**config.mk**
```make
export PLATFORM = asap7
export DESIGN_NAME = matmul_host_driver
export DESIGN_NICKNAME = d
export VERILOG_FILES = /design/src/rtl/matmul_host_driver.sv
export SDC_FILE = /design/constraint.sdc
export NUM_CORES = 1
export LEC_CHECK = 0
export ABC_AREA = 1
export BUFFER_PORTS_ARGS = -buffer_cell BUFx2_ASAP7_75t_R
export CORE_ASPECT_RATIO = 0.5
export CORE_MARGIN = 1.2
export CORE_UTILIZATION = 45
export CORNER = BC
export DETAILED_ROUTE_END_ITERATION = 10
export HOLD_SLACK_MARGIN = 15.0
export PLACE_DENSITY = 0.69
export SYNTH_ARGS = -nofsm -noshare
export SYNTH_HDL_FRONTEND = slang
export SYNTH_SLANG_ARGS = --single-unit
```
**constraint.sdc**
```tcl
# times in ps, capacitances in fF
create_clock -name clk -period 320 [get_ports clk]
set_input_delay 16 -clock clk [delete_from_list [all_inputs] [get_ports clk]]
set_output_delay 16 -clock clk [all_outputs]
set_load 1 [all_outputs]
```
**src/rtl/matmul_host_driver.sv**
```systemverilog
// Host-side driver for the 2x2 systolic matmul tile: tracks the tile's 12-cycle frame, feeds it, decodes results.
// Optional macro REF_CHECK_EN adds an internal mod-256 reference product and the res_mismatch output.
module matmul_host_driver #(
  parameter logic [15:0] DUMMY_MAT  = 16'h1001,
  parameter int          SYNC_CNT_W = 8
) (
  input  logic                  clk,
  input  logic                  rst,
  input  logic                  cmd_valid,
  output logic                  cmd_ready,
  input  logic [15:0]           cmd_a,
  input  logic [15:0]           cmd_b,
  output logic                  cmd_err,
  output logic [7:0]            acc_ui,
  output logic [7:0]            acc_uio,
  input  logic [7:0]            acc_uo,
  input  logic [7:0]            acc_uio_out,
  input  logic [7:0]            acc_uio_oe,
  output logic                  res_valid,
  input  logic                  res_ready,
  output logic [31:0]           res_c,
  output logic                  res_ovf,
`ifdef REF_CHECK_EN
  output logic                  res_mismatch,
`endif
  output logic [SYNC_CNT_W-1:0] sync_cnt
);

  localparam logic [3:0] P_LAST = 4'd11;

  logic [3:0]            p_q, p_d;
  logic [7:0]            ui_q, ui_d, uio_q, uio_d;
  logic [15:0]           b_q, b_d;
  logic                  frame_real_q, frame_real_d;
  logic                  carry_real_q, carry_real_d;
  logic [15:0]           row0_q, row0_d;
  logic [31:0]           res_c_q, res_c_d;
  logic                  res_valid_q, res_valid_d;
  logic                  res_ovf_q, res_ovf_d;
  logic                  cmd_err_q, cmd_err_d;
  logic                  oe_full_q;
  logic [SYNC_CNT_W-1:0] sync_q, sync_d;

  logic        oe_full, resync, wrap, accept, zero_row, load_real, publish;
  logic [15:0] row_pins;

`ifdef REF_CHECK_EN
  logic [15:0] a_q, a_d;
  logic [31:0] ref_q, ref_d;
  logic        mismatch_q, mismatch_d;

  function automatic logic [31:0] mat_mul(input logic [15:0] a, input logic [15:0] b);
    logic [7:0] x [4];
    logic [7:0] y [4];
    for (int i = 0; i < 4; i++) begin
      x[i] = {4'd0, a[15-4*i -: 4]};
      y[i] = {4'd0, b[15-4*i -: 4]};
    end
    mat_mul = {x[0]*y[0] + x[1]*y[2], x[0]*y[1] + x[1]*y[3],
               x[2]*y[0] + x[3]*y[2], x[2]*y[1] + x[3]*y[3]};
  endfunction
`endif

  assign oe_full   = (acc_uio_oe == 8'hFF);
  // A rising oe outside p=11 means the tile's frame has slipped; treat that edge as p=11.
  assign resync    = oe_full && !oe_full_q && (p_q != P_LAST);
  assign wrap      = (p_q == P_LAST) || resync;
  assign cmd_ready = (p_q == P_LAST) && !rst;
  assign accept    = cmd_valid && cmd_ready;
  assign zero_row  = (cmd_a[15:8] == 8'd0) || (cmd_a[7:0] == 8'd0) ||
                     (cmd_b[15:8] == 8'd0) || (cmd_b[7:0] == 8'd0);
  assign load_real = accept && !zero_row;
  assign publish   = (p_q == 4'd0) && carry_real_q && !resync;
  assign row_pins  = {acc_uio_out[7:4], acc_uo[7:4], acc_uio_out[3:0], acc_uo[3:0]};

  always_comb begin
    p_d          = wrap ? 4'd0 : p_q + 4'd1;
    ui_d         = ui_q;
    uio_d        = uio_q;
    b_d          = b_q;
    frame_real_d = frame_real_q;
    carry_real_d = carry_real_q;
    row0_d       = row0_q;
    res_c_d      = res_c_q;
    res_valid_d  = res_valid_q;
    res_ovf_d    = res_ovf_q;
    cmd_err_d    = accept && zero_row;
    sync_d       = sync_q;
`ifdef REF_CHECK_EN
    a_d          = a_q;
    ref_d        = ref_q;
    mismatch_d   = mismatch_q;
`endif

    if (p_q == 4'd3) begin
      ui_d  = b_q[15:8];
      uio_d = b_q[7:0];
    end

    if (wrap) begin
      carry_real_d = frame_real_q && !resync;
      if (oe_full) row0_d = row_pins;
`ifdef REF_CHECK_EN
      ref_d = mat_mul(a_q, b_q);
`endif
      if (load_real) begin
        ui_d         = cmd_a[15:8];
        uio_d        = cmd_a[7:0];
        b_d          = cmd_b;
        frame_real_d = 1'b1;
`ifdef REF_CHECK_EN
        a_d          = cmd_a;
`endif
      end else begin
        ui_d         = DUMMY_MAT[15:8];
        uio_d        = DUMMY_MAT[7:0];
        b_d          = DUMMY_MAT;
        frame_real_d = 1'b0;
`ifdef REF_CHECK_EN
        a_d          = DUMMY_MAT;
`endif
      end
    end

    if (res_valid_q && res_ready) res_valid_d = 1'b0;

    if (publish) begin
      if (!res_valid_q || res_ready) begin
        res_c_d     = {row0_q, row_pins};
        res_valid_d = 1'b1;
`ifdef REF_CHECK_EN
        mismatch_d  = ({row0_q, row_pins} != ref_q);
`endif
      end else begin
        res_ovf_d = 1'b1;
      end
    end

    if (resync && (sync_q != {SYNC_CNT_W{1'b1}})) sync_d = sync_q + SYNC_CNT_W'(1);
  end

  always_ff @(posedge clk or posedge rst) begin
    if (rst) begin
      p_q          <= 4'd0;
      ui_q         <= DUMMY_MAT[15:8];
      uio_q        <= DUMMY_MAT[7:0];
      b_q          <= DUMMY_MAT;
      frame_real_q <= 1'b0;
      carry_real_q <= 1'b0;
      row0_q       <= 16'd0;
      res_c_q      <= 32'd0;
      res_valid_q  <= 1'b0;
      res_ovf_q    <= 1'b0;
      cmd_err_q    <= 1'b0;
      oe_full_q    <= 1'b0;
      sync_q       <= '0;
`ifdef REF_CHECK_EN
      a_q          <= DUMMY_MAT;
      ref_q        <= 32'd0;
      mismatch_q   <= 1'b0;
`endif
    end else begin
      p_q          <= p_d;
      ui_q         <= ui_d;
      uio_q        <= uio_d;
      b_q          <= b_d;
      frame_real_q <= frame_real_d;
      carry_real_q <= carry_real_d;
      row0_q       <= row0_d;
      res_c_q      <= res_c_d;
      res_valid_q  <= res_valid_d;
      res_ovf_q    <= res_ovf_d;
      cmd_err_q    <= cmd_err_d;
      oe_full_q    <= oe_full;
      sync_q       <= sync_d;
`ifdef REF_CHECK_EN
      a_q          <= a_d;
      ref_q        <= ref_d;
      mismatch_q   <= mismatch_d;
`endif
    end
  end

  assign acc_ui    = ui_q;
  assign acc_uio   = uio_q;
  assign cmd_err   = cmd_err_q;
  assign res_valid = res_valid_q;
  assign res_c     = res_c_q;
  assign res_ovf   = res_ovf_q;
  assign sync_cnt  = sync_q;
`ifdef REF_CHECK_EN
  assign res_mismatch = mismatch_q;
`endif

endmodule

```
==> flow_summary_export.csv, run 1 <==
group,metric,value,unit
global_routing,grt_max_degree,37,
floorplanning,core_area,164,sq um
cts,clock_latency,50,ps
layout,nNetsFinal,999,
place,place_congestion,0.547,
pwr,power.density,17900,nW/um^2
floorplanning,dieHeight,11.6,um
cts,cts_hold_buffers,161,
sta,relSlewSlack,54.0,%
routing,post_drt_via_cell_ratio,6.11,
global_routing,overflow,0,
worst_setup_path,cp_slowest_cell,"DFFASRHQNx1",
cts,cts_setup_buffers,0,
layout,antenna_cells,0,
worst_setup_path,reg2reg_slack,58,ps
global_routing,m4_usage,3.09,%
routing,wl_per_cell,1.73,um
sta,hold_viol,0,
routing,drtIter0Drc,147,
pwr,p_comb_share,49.2,%
pwr,vdd_drop_max,4.47,mV
sta,setup_violations,0,
cts,clockBufferDepth,2,
global_routing,grt_pass1_wl,2.76,mm
layout,final_common_cell,"BUFx2",
sta,rsz0062_at_grt,"false",
logic_synthesis,synth.ff_latch_count,98,
cts,cts.clk_slew.worst_paths,24,ps
pwr,total_power,1.90,mW
logic_synthesis,postSynthCellCount,522,
layout,regArea,37.1,sq um
worst_setup_path,crit_path_start_kind,"flip-flop",
sta,max_freq,3.81,GHz
logic_synthesis,synthTopCellsByArea,"DFFASRHQNx1 49%, OAI21x1 17%, NOR2x1 7.2%, INVx1 5.9%, AO21x1 3.9%",
worst_setup_path,critPathKind,"reg2reg",
floorplanning,dieArea,242,sq um
routing,vias,6169,
layout,nFillCells,883,
layout,areaGrowthSynthToFinish,39.0,%
place,hpwl,1.13,mm
cts,cts_tree,"built",
cts,cts.htree.levels,3,
run_status,outcome,"complete, no violations",
pwr,p_sw,0.763,mW
logic_synthesis,syn-cell-area,76.6,sq um
worst_setup_path,worst-path-max-fanout,31,
pwr,power.leakage,50.6,nW
layout,multi_input_area,32.4,sq um
routing,drc,0,
pwr,p_int,1.14,mW
layout,drive_gt1_share,39.4,%
worst_setup_path,critPathMaxStageDelay,57,ps
logic_synthesis,synth_top_area_share,48.5,%
sta,worst_pin_slew,147,ps
logic_synthesis,yosysUniqueCellTypes,29,
routing,first_pass_iters,4,
floorplanning,rows,33,
global_routing,grt_pass1_vias,5856,
logic_synthesis,syn_area_per_cell,0.147,sq um
sta,setup_ws,57.8,ps
sta,fin_setup_tns,0,ps
worst_setup_path,crit_chain,"NOR2x2, NAND3x2, OAI21x1, BUFx3, NOR2x1, AO21x1, BUFx2",
layout,stdcell_count,1009,
pwr,p_clk_share,13.6,%
sta,skew,4.17,ps
floorplanning,initial_core_util,46.8,%
cts,post_cts_resized,0,
cts,cts-root-buf,"BUFx4",
worst_setup_path,worstPathRequired,358,ps
sta,period_minus_slack,262,ps
worst_setup_path,reg2reg_to,"b_q[6]",
routing,routed_wl,1.75,mm
pwr,switching_share,40.1,%
place,place_ws,70.6,ps
worst_setup_path,r2r-start,"p_q[0]",
floorplanning,fp.dieW,20.8,um
worst_setup_path,path_depth,7,
cts,cts_buffers,9,
place,placedCellCount,788,
logic_synthesis,yosysWarnings,1,
worst_setup_path,cp.arrival,300,ps
worst_setup_path,reg2reg_depth,7,
global_routing,grt_busiest_layer,"M2",
routing,drtAntennaViolNets,0,
floorplanning,io_pins,120,
place,io_buffers,119,
global_routing,grt_usage,8.67,%
layout,most-common-layout-cells,"325 x BUFx2, 110 x OAI21x1, 103 x INVx1",
logic_synthesis,ys_seq_area_share,48.5,%
logic_synthesis,yosysTopAreaCell,"DFFASRHQNx1",
global_routing,use_m3,18.2,%
sta,fin_crit_sh,81.9,%
worst_setup_path,worst-path-buf-inv,2,
sta,report.final.slew_viol_count,0,
cts,cts.sinks,98,
worst_setup_path,endpoint_kind,"flip-flop",
worst_setup_path,cp_top_family,"simple AND/OR/NAND/NOR gates",
worst_hold_path,min_path_type,"in2async",
flow_run,drv_cap,0,
global_routing,gr-usage-m2,18.7,%
pwr,p_seq_share,37.2,%
-- power by group through the flow --
stage / logic, mW / registers [mW] / clock network (mW)
4_1_cts: 0.919 / 0.708 / 0.260
3_3_place_gp: 0.811 / 0.720 / 0
5_1_grt: 0.991 / 0.715 / 0.270
6_report: 0.937 / 0.708 / 0.258
3_5_place_dp: 0.819 / 0.721 / 0
2_1_floorplan: 0.619 / 0.716 / 0
-- cell usage after synthesis (all sizes together) --
cell,number
DFFASRHQN,98
OA21,1
AND4,5
NOR2,67
NAND2,23
OAI21,110
AOI22,2
XOR2,5
BUF,23
OR2,1
AO21,34
AND2,4
TIEHI,1
AND3,1
AOI21,15
XNOR2,1
INV,106
NAND3,17
OAI22,3
NOR3,5
-- how the worst max path moves through the flow --
stage,end,startpoint
detailed placement,row0_q[6],p_q[0]
finish,b_q[6],p_q[0]
floorplan,acc_ui[4],rst
global route,b_q[7],p_q[0]
global placement,row0_q[6],p_q[0]
CTS,b_q[5],p_q[0]
-- routing by layer --
metal / share of wire (%) / vias up / wire length [um]
M1: - / 2376 / -
M2: 37 / 3348 / 641
M3: 51 / 366 / 896
M4: 8.3 / 79 / 145
M5: 3.7 / 0 / 65
M6: 0 / 0 / 0
M7: 0 / - / 0
-- logic make-up (layout without fill, tap and decap cells) --
kind of cell,count (synthesis),after routing,synth area share [%]
simple gates,123,123,17.1
flops,98,98,48.5
buf+inv,129,453,9.06
other cells,1,98,0.0571
compound gates,165,165,24.0
xor+xnor,6,6,1.26
-- layout make-up --
type | count | share of cell area (%)
clock buffer | 10 | 1.03
clock inverter | 5 | 0.425
inverter | 106 | 4.41
multi-input combinational | 294 | 30.5
sequential | 98 | 34.9
tap | 66 | 1.81
tie | 98 | 4.03
timing repair buffer | 332 | 22.9
-- state kept, by name, summed over array words and instances (netlist names) --
register	count
b_q	16
res_ovf	1
cmd_err	1
p_q	4
oe_full_q	1
row0_q	16
res_valid	1
sync_cnt	8
frame_real_q	1
carry_real_q	1
acc_uio	8
res_c	32
acc_ui	8
-- per-stage QoR --
stage | utilization (%) | area, sq um | hold WS, ps
3_3_place_gp | 54.9 | 89.8 | 31.4
6_report | 65.0 | 106 | 14.2
4_1_cts | 63.0 | 103 | -16.7
2_1_floorplan | - | 80.8 | 16.4
5_1_grt | 65.0 | 106 | 15.4
3_5_place_dp | 54.9 | 89.8 | 31.6
-- tightest hold or removal path: stages --
cell	delay (ps)
BUFx2	10
BUFx2	15
BUFx2	15
INVx2	37
(Power assumes the default switching activity.)
==> run 2: changes to the inputs <==
- ABC_AREA: 1 -> 0
- PLACE_DENSITY: 0.69 -> 0.72
- clock period: 320 -> 240 ps (I/O delays scaled with it)
==> run 2 against run 1 <==
Effect of this change:
- first-iteration DRC count is 35% higher
- clock skew is 0.77 ps lower
- critical endpoint is now row0_q[10]
- critical path type unchanged
- combinational power is 15% lower
- synthesized area is 7.0% lower
- flip-flop and latch count stayed put
- register-to-register slack worse by 32 ps
- largest cell class unchanged
- sequential power is 31% higher
==> flow_summary_export.csv, run 2 <==
group,metric,value,unit
cts,clock_latency,50,ps
pwr,p_sw,0.733,mW
place,place_congestion,0.547,
floorplanning,dieHeight,11.3,um
worst_setup_path,crit_chain,"INVx1, AO31x2, NAND2x1, AOI21x1",
routing,vias,6175,
pwr,vdd_drop_max,5.88,mV
sta,max_freq,4.67,GHz
cts,cts.sinks,98,
cts,cts-root-buf,"BUFx4",
sta,relSlewSlack,51.9,%
worst_hold_path,min_path_type,"in2reg",
logic_synthesis,ys_seq_area_share,52.1,%
floorplanning,dieArea,228,sq um
routing,first_pass_iters,4,
floorplanning,core_area,153,sq um
global_routing,grt_pass1_wl,2.68,mm
flow_run,drv_cap,0,
sta,worst_pin_slew,154,ps
floorplanning,initial_core_util,46.6,%
logic_synthesis,ys_async_sr_fraction,100,%
cts,cts_tree,"built",
routing,post_drt_via_cell_ratio,6.64,
worst_setup_path,cp.arrival,249,ps
routing,drtIter0Drc,199,
place,place_ws,32.0,ps
floorplanning,io_pins,120,
logic_synthesis,syn-cell-area,71.2,sq um
global_routing,grt_pass1_vias,5651,
cts,clockBufferDepth,2,
floorplanning,rows,32,
logic_synthesis,synthTopCellsByCount,"112 x INVx1, 98 x DFFASRHQNx1, 48 x AOI21x1",
logic_synthesis,yosysWarnings,1,
sta,fin_setup_tns,0,ps
sta,hold_viol,0,
logic_synthesis,yosysUniqueCellTypes,34,
pwr,p_int,1.32,mW
worst_setup_path,worst-path-max-fanout,17,
routing,drtAntennaViolNets,0,
cts,cts_setup_buffers,0,
sta,period_minus_slack,214,ps
logic_synthesis,synth.ff_latch_count,98,
sta,setup_violations,0,
worst_setup_path,critPathKind,"reg2reg",
routing,routed_wl,1.70,mm
layout,most-common-layout-cells,"292 x BUFx2, 111 x INVx1, 98 x DFFASRHQNx1, 98 x TIEHIx1, 48 x AOI21x1",
pwr,p_seq_share,45.1,%
global_routing,overflow,0,
cts,cts_hold_buffers,155,
sta,fin_crit_sh,89.2,%
routing,drc,0,
place,hpwl,1.12,mm
worst_setup_path,worstPathRequired,275,ps
layout,drive_gt1_share,40.6,%
logic_synthesis,yosysMostFrequentCell,"INVx1",
layout,nNetsFinal,921,
layout,final_util,64.5,%
logic_synthesis,synth_top_area_share,52.1,%
global_routing,grt_max_degree,60,
worst_setup_path,reg2reg_depth,4,
logic_synthesis,yosysTopAreaCell,"DFFASRHQNx1",
logic_synthesis,syn_area_per_cell,0.148,sq um
logic_synthesis,synth-main-ff-cell,"DFFASRHQNx1",
layout,areaGrowthSynthToFinish,38.5,%
global_routing,grt_usage,9.03,%
layout,largest_register_ffs,32,
sta,setup_ws,26.0,ps
worst_setup_path,crit_path_start_kind,"flip-flop",
sta,worst_hold_slack,15.8,ps
logic_synthesis,postSynthCellCount,482,
layout,final_common_cell,"BUFx2",
cts,cts.clk_slew.worst_paths,22,ps
sta,rsz0062_at_grt,"false",
run_status,outcome,"complete, no violations",
worst_setup_path,cp_slowest_cell,"NAND2x1",
pwr,p_comb_share,38.5,%
cts,cts.htree.levels,3,
cts,post_cts_resized,0,
sta,skew,3.39,ps
pwr,p_clk_share,16.4,%
worst_hold_path,whs_path_depth,6,
logic_synthesis,synthTopCellsByArea,"DFFASRHQNx1 52%, AOI21x1 7.9%, INVx1 6.9%, AND4x1 4.9%, OR4x1 4.0%",
floorplanning,fp.dieW,20.2,um
worst_setup_path,critPathMaxStageDelay,58,ps
place,io_buffers,119,
pwr,power.leakage,51.6,nW
routing,wl_per_cell,1.83,um
sta,report.final.slew_viol_count,0,
cts,cts_buffers,9,
layout,antenna_cells,0,
pwr,switching_share,35.6,%
pwr,power.density,20800,nW/um^2
worst_setup_path,reg2reg_slack,26,ps
worst_setup_path,endpoint_kind,"flip-flop",
-- run 2: worst paths after layout --
kind                       startpoint         end
setup / recovery               p_q[3]  row0_q[10]
hold / removal              acc_uo[5]    res_c[9]
setup reg to reg               p_q[3]  row0_q[10]
hold reg to reg               res_ovf     res_ovf
max in group asynchronous         rst     res_ovf
min in group asynchronous         rst     cmd_err
-- run 2: worst max-delay path: cells and delay by family, from the launching register on --
kind            cells  cell delay [ps]
simple gates        1               58
flops               1               57
compound gates      2               55
buf+inv             1               20
-- run 2: area by class of cell --
cell class | instances | area (sq um)
multi-input combinational | 240 | 26.5
tie | 98 | 4.29
sequential | 98 | 37.1
clock inverter | 5 | 0.671
tap | 64 | 1.87
fill | 795 | 54.4
timing repair buffer | 302 | 22.2
inverter | 112 | 4.91
clock buffer | 11 | 1.06
-- run 2: layer usage --
layer  GRT usage [%]  wire length, um  vias up
M1                 -                -     2290
M2              19.8              586     3314
M3              18.7              844      478
M4              2.94              194       93
M5              2.65               71        0
M6                 0                0        0
M7                 0                0        -
-- run 2: kinds of logic (layout without fill, tap and decap cells) --
logic type | count (synthesis) | count (layout) | synth area share (%)
AOI/OAI and AO/OA | 109 | 109 | 18.2
xor gates and xnor gates | 6 | 6 | 1.35
buffers and inverters | 143 | 430 | 10.6
DFF | 98 | 98 | 52.1
other | 1 | 98 | 0.0614
and+or+nand+nor | 125 | 125 | 17.7
-- run 2: power groups by stage --
stage	Combinational, mW	Clock, mW	Sequential, mW
3_5_place_dp	0.698	0	0.945
2_1_floorplan	0.517	0	0.927
3_3_place_gp	0.690	0	0.944
6_report	0.792	0.337	0.928
5_1_grt	0.835	0.357	0.938
4_1_cts	0.784	0.340	0.927
-- run 2: metrics by stage --
stage	instances	area, sq um	power, mW
floorplan	579	75.5	1.44
global placement	743	84.4	1.63
detailed placement	743	84.4	1.64
CTS	914	97.5	2.05
global route	930	98.6	2.13
finish	930	98.6	2.06
==> run 3: changes to the inputs <==
- RECOVER_POWER: not set -> 50
==> run 3 against run 2 <==
Effect of this change:
- sequential share of layout area barely moved
- worst setup slack improved by 0.36 ps
- die area did not move
- cell area barely moved
- register-to-register slack barely moved
- non-clock buffer count did not move
- highest routed layer unchanged
- maximum frequency rose by 0.17%
- global-route usage did not move
- final cell count did not move
==> flow_summary_export.csv, run 3 (synthesis gave the netlist of run 2 again) <==
group,metric,value,unit
run_status,outcome,"complete, no violations",
sta,skew,3.73,ps
layout,final_common_cell,"BUFx2",
routing,drtIter0Drc,184,
pwr,power.leakage,51.5,nW
place,hpwl,1.12,mm
cts,cts.clk_slew.worst_paths,22,ps
worst_setup_path,crit_path_start_kind,"flip-flop",
cts,cts_tree,"built",
place,io_buffers,119,
worst_setup_path,cp.arrival,249,ps
routing,first_pass_iters,4,
floorplanning,core_area,153,sq um
routing,vias,6183,
cts,cts-root-buf,"BUFx4",
sta,period_minus_slack,214,ps
cts,cts.htree.levels,3,
cts,cts.sinks,98,
global_routing,grt_pass1_wl,2.68,mm
floorplanning,fp.dieW,20.2,um
layout,largest_register_ffs,32,
sta,hold_viol,0,
routing,routed_wl,1.70,mm
sta,worst_hold_slack,16.1,ps
worst_hold_path,whs_path_depth,6,
floorplanning,initial_core_util,46.6,%
sta,fin_crit_sh,89.0,%
worst_setup_path,critPathKind,"reg2reg",
floorplanning,dieHeight,11.3,um
place,dpl-instance-area,84.4,sq um
layout,antenna_cells,0,
layout,nNetsFinal,921,
pwr,total_power,2.06,mW
sta,relSlewSlack,37.3,%
worst_setup_path,worstPathRequired,275,ps
pwr,power.density,20900,nW/um^2
cts,clockBufferDepth,2,
worst_setup_path,worst-path-max-fanout,17,
layout,most-common-layout-cells,"294 x BUFx2, 112 x INVx1, 98 x DFFASRHQNx1, 98 x TIEHIx1, 48 x AOI21x1",
global_routing,grt_pass1_vias,5651,
layout,drive_gt1_share,40.5,%
sta,rsz0062_at_grt,"false",
routing,drc,0,
floorplanning,io_pins,120,
cts,clock_latency,50,ps
floorplanning,rows,32,
sta,worst_pin_slew,201,ps
sta,fin_setup_tns,0,ps
global_routing,grt_usage,9.03,%
global_routing,overflow,0,
layout,final_util,64.4,%
flow_run,drv_cap,0,
routing,drtAntennaViolNets,0,
routing,wl_per_cell,1.83,um
cts,cts_buffers,9,
floorplanning,dieArea,228,sq um
layout,areaGrowthSynthToFinish,38.4,%
routing,post_drt_via_cell_ratio,6.65,
global_routing,grt_max_degree,60,
place,place_congestion,0.547,
pwr,vdd_drop_max,5.67,mV
layout,nFillCells,798,
worst_setup_path,endpoint_kind,"flip-flop",
worst_hold_path,min_path_type,"in2reg",
layout,design_area,98.6,sq um
worst_setup_path,reg2reg_depth,4,
sta,max_freq,4.68,GHz
cts,post_cts_resized,0,
sta,report.final.slew_viol_count,0,
sta,setup_violations,0,
## run 3: area by class of cell
| type | instances | area [sq um] | area share (%) |
|---|---|---|---|
| clock inverters | 5 | 0.671 | 0.680 |
| tie cells | 98 | 4.29 | 4.35 |
| flip-flops and latches | 98 | 37.1 | 37.7 |
| inverters | 112 | 4.90 | 4.97 |
| clock buffers | 11 | 1.06 | 1.08 |
| repair buffers | 302 | 22.2 | 22.5 |
| well taps | 64 | 1.87 | 1.89 |
| multi-input cells | 240 | 26.5 | 26.9 |
## run 3: worst max-delay path, cell delays in order (launching register included)
cell and delay, ps:
DFFASRHQNx1 57, INVx1 20, AO31x2 36, NAND2x1 58, AOI21x1 19
## run 3: what timing repair did
action,in CTS,in global routing
endpoints found under the hold margin,86,17
hold buffers,155,16
setup buffers,0,0
## run 3: report_power, final
part / switching (mW) / internal [mW] / total (mW)
logic: 0.384 / 0.407 / 0.791
clock network: 0.221 / 0.116 / 0.337
registers: 0.128 / 0.801 / 0.929
## run 3: routing by layer
| metal | vias up | wire [um] | GRT usage [%] |
|---|---|---|---|
| M1 | 2290 | - | - |
| M2 | 3321 | 590 | 19.8 |
| M3 | 483 | 844 | 18.7 |
| M4 | 89 | 195 | 2.94 |
| M5 | 0 | 72 | 2.65 |
| M6 | 0 | 0 | 0 |
| M7 | - | 0 | 0 |
## run 3: final timing paths
kind / start / end / slack (ps)
max: p_q[3] / row0_q[10] / 26
min: acc_uo[5] / res_c[9] / 16
max reg2reg: p_q[3] / row0_q[10] / 26
min reg2reg: res_ovf / res_ovf / 38
max in group asynchronous: rst / res_c[19] / 133
min in group asynchronous: rst / sync_cnt[4] / 31
## run 3: metrics by stage
step           setup slack [ps]  instances
3_3_place_gp               36.1        743
4_1_cts                    29.4        914
3_5_place_dp               32.0        743
5_1_grt                    18.6        930
6_report                   26.4        930
2_1_floorplan              46.4        579
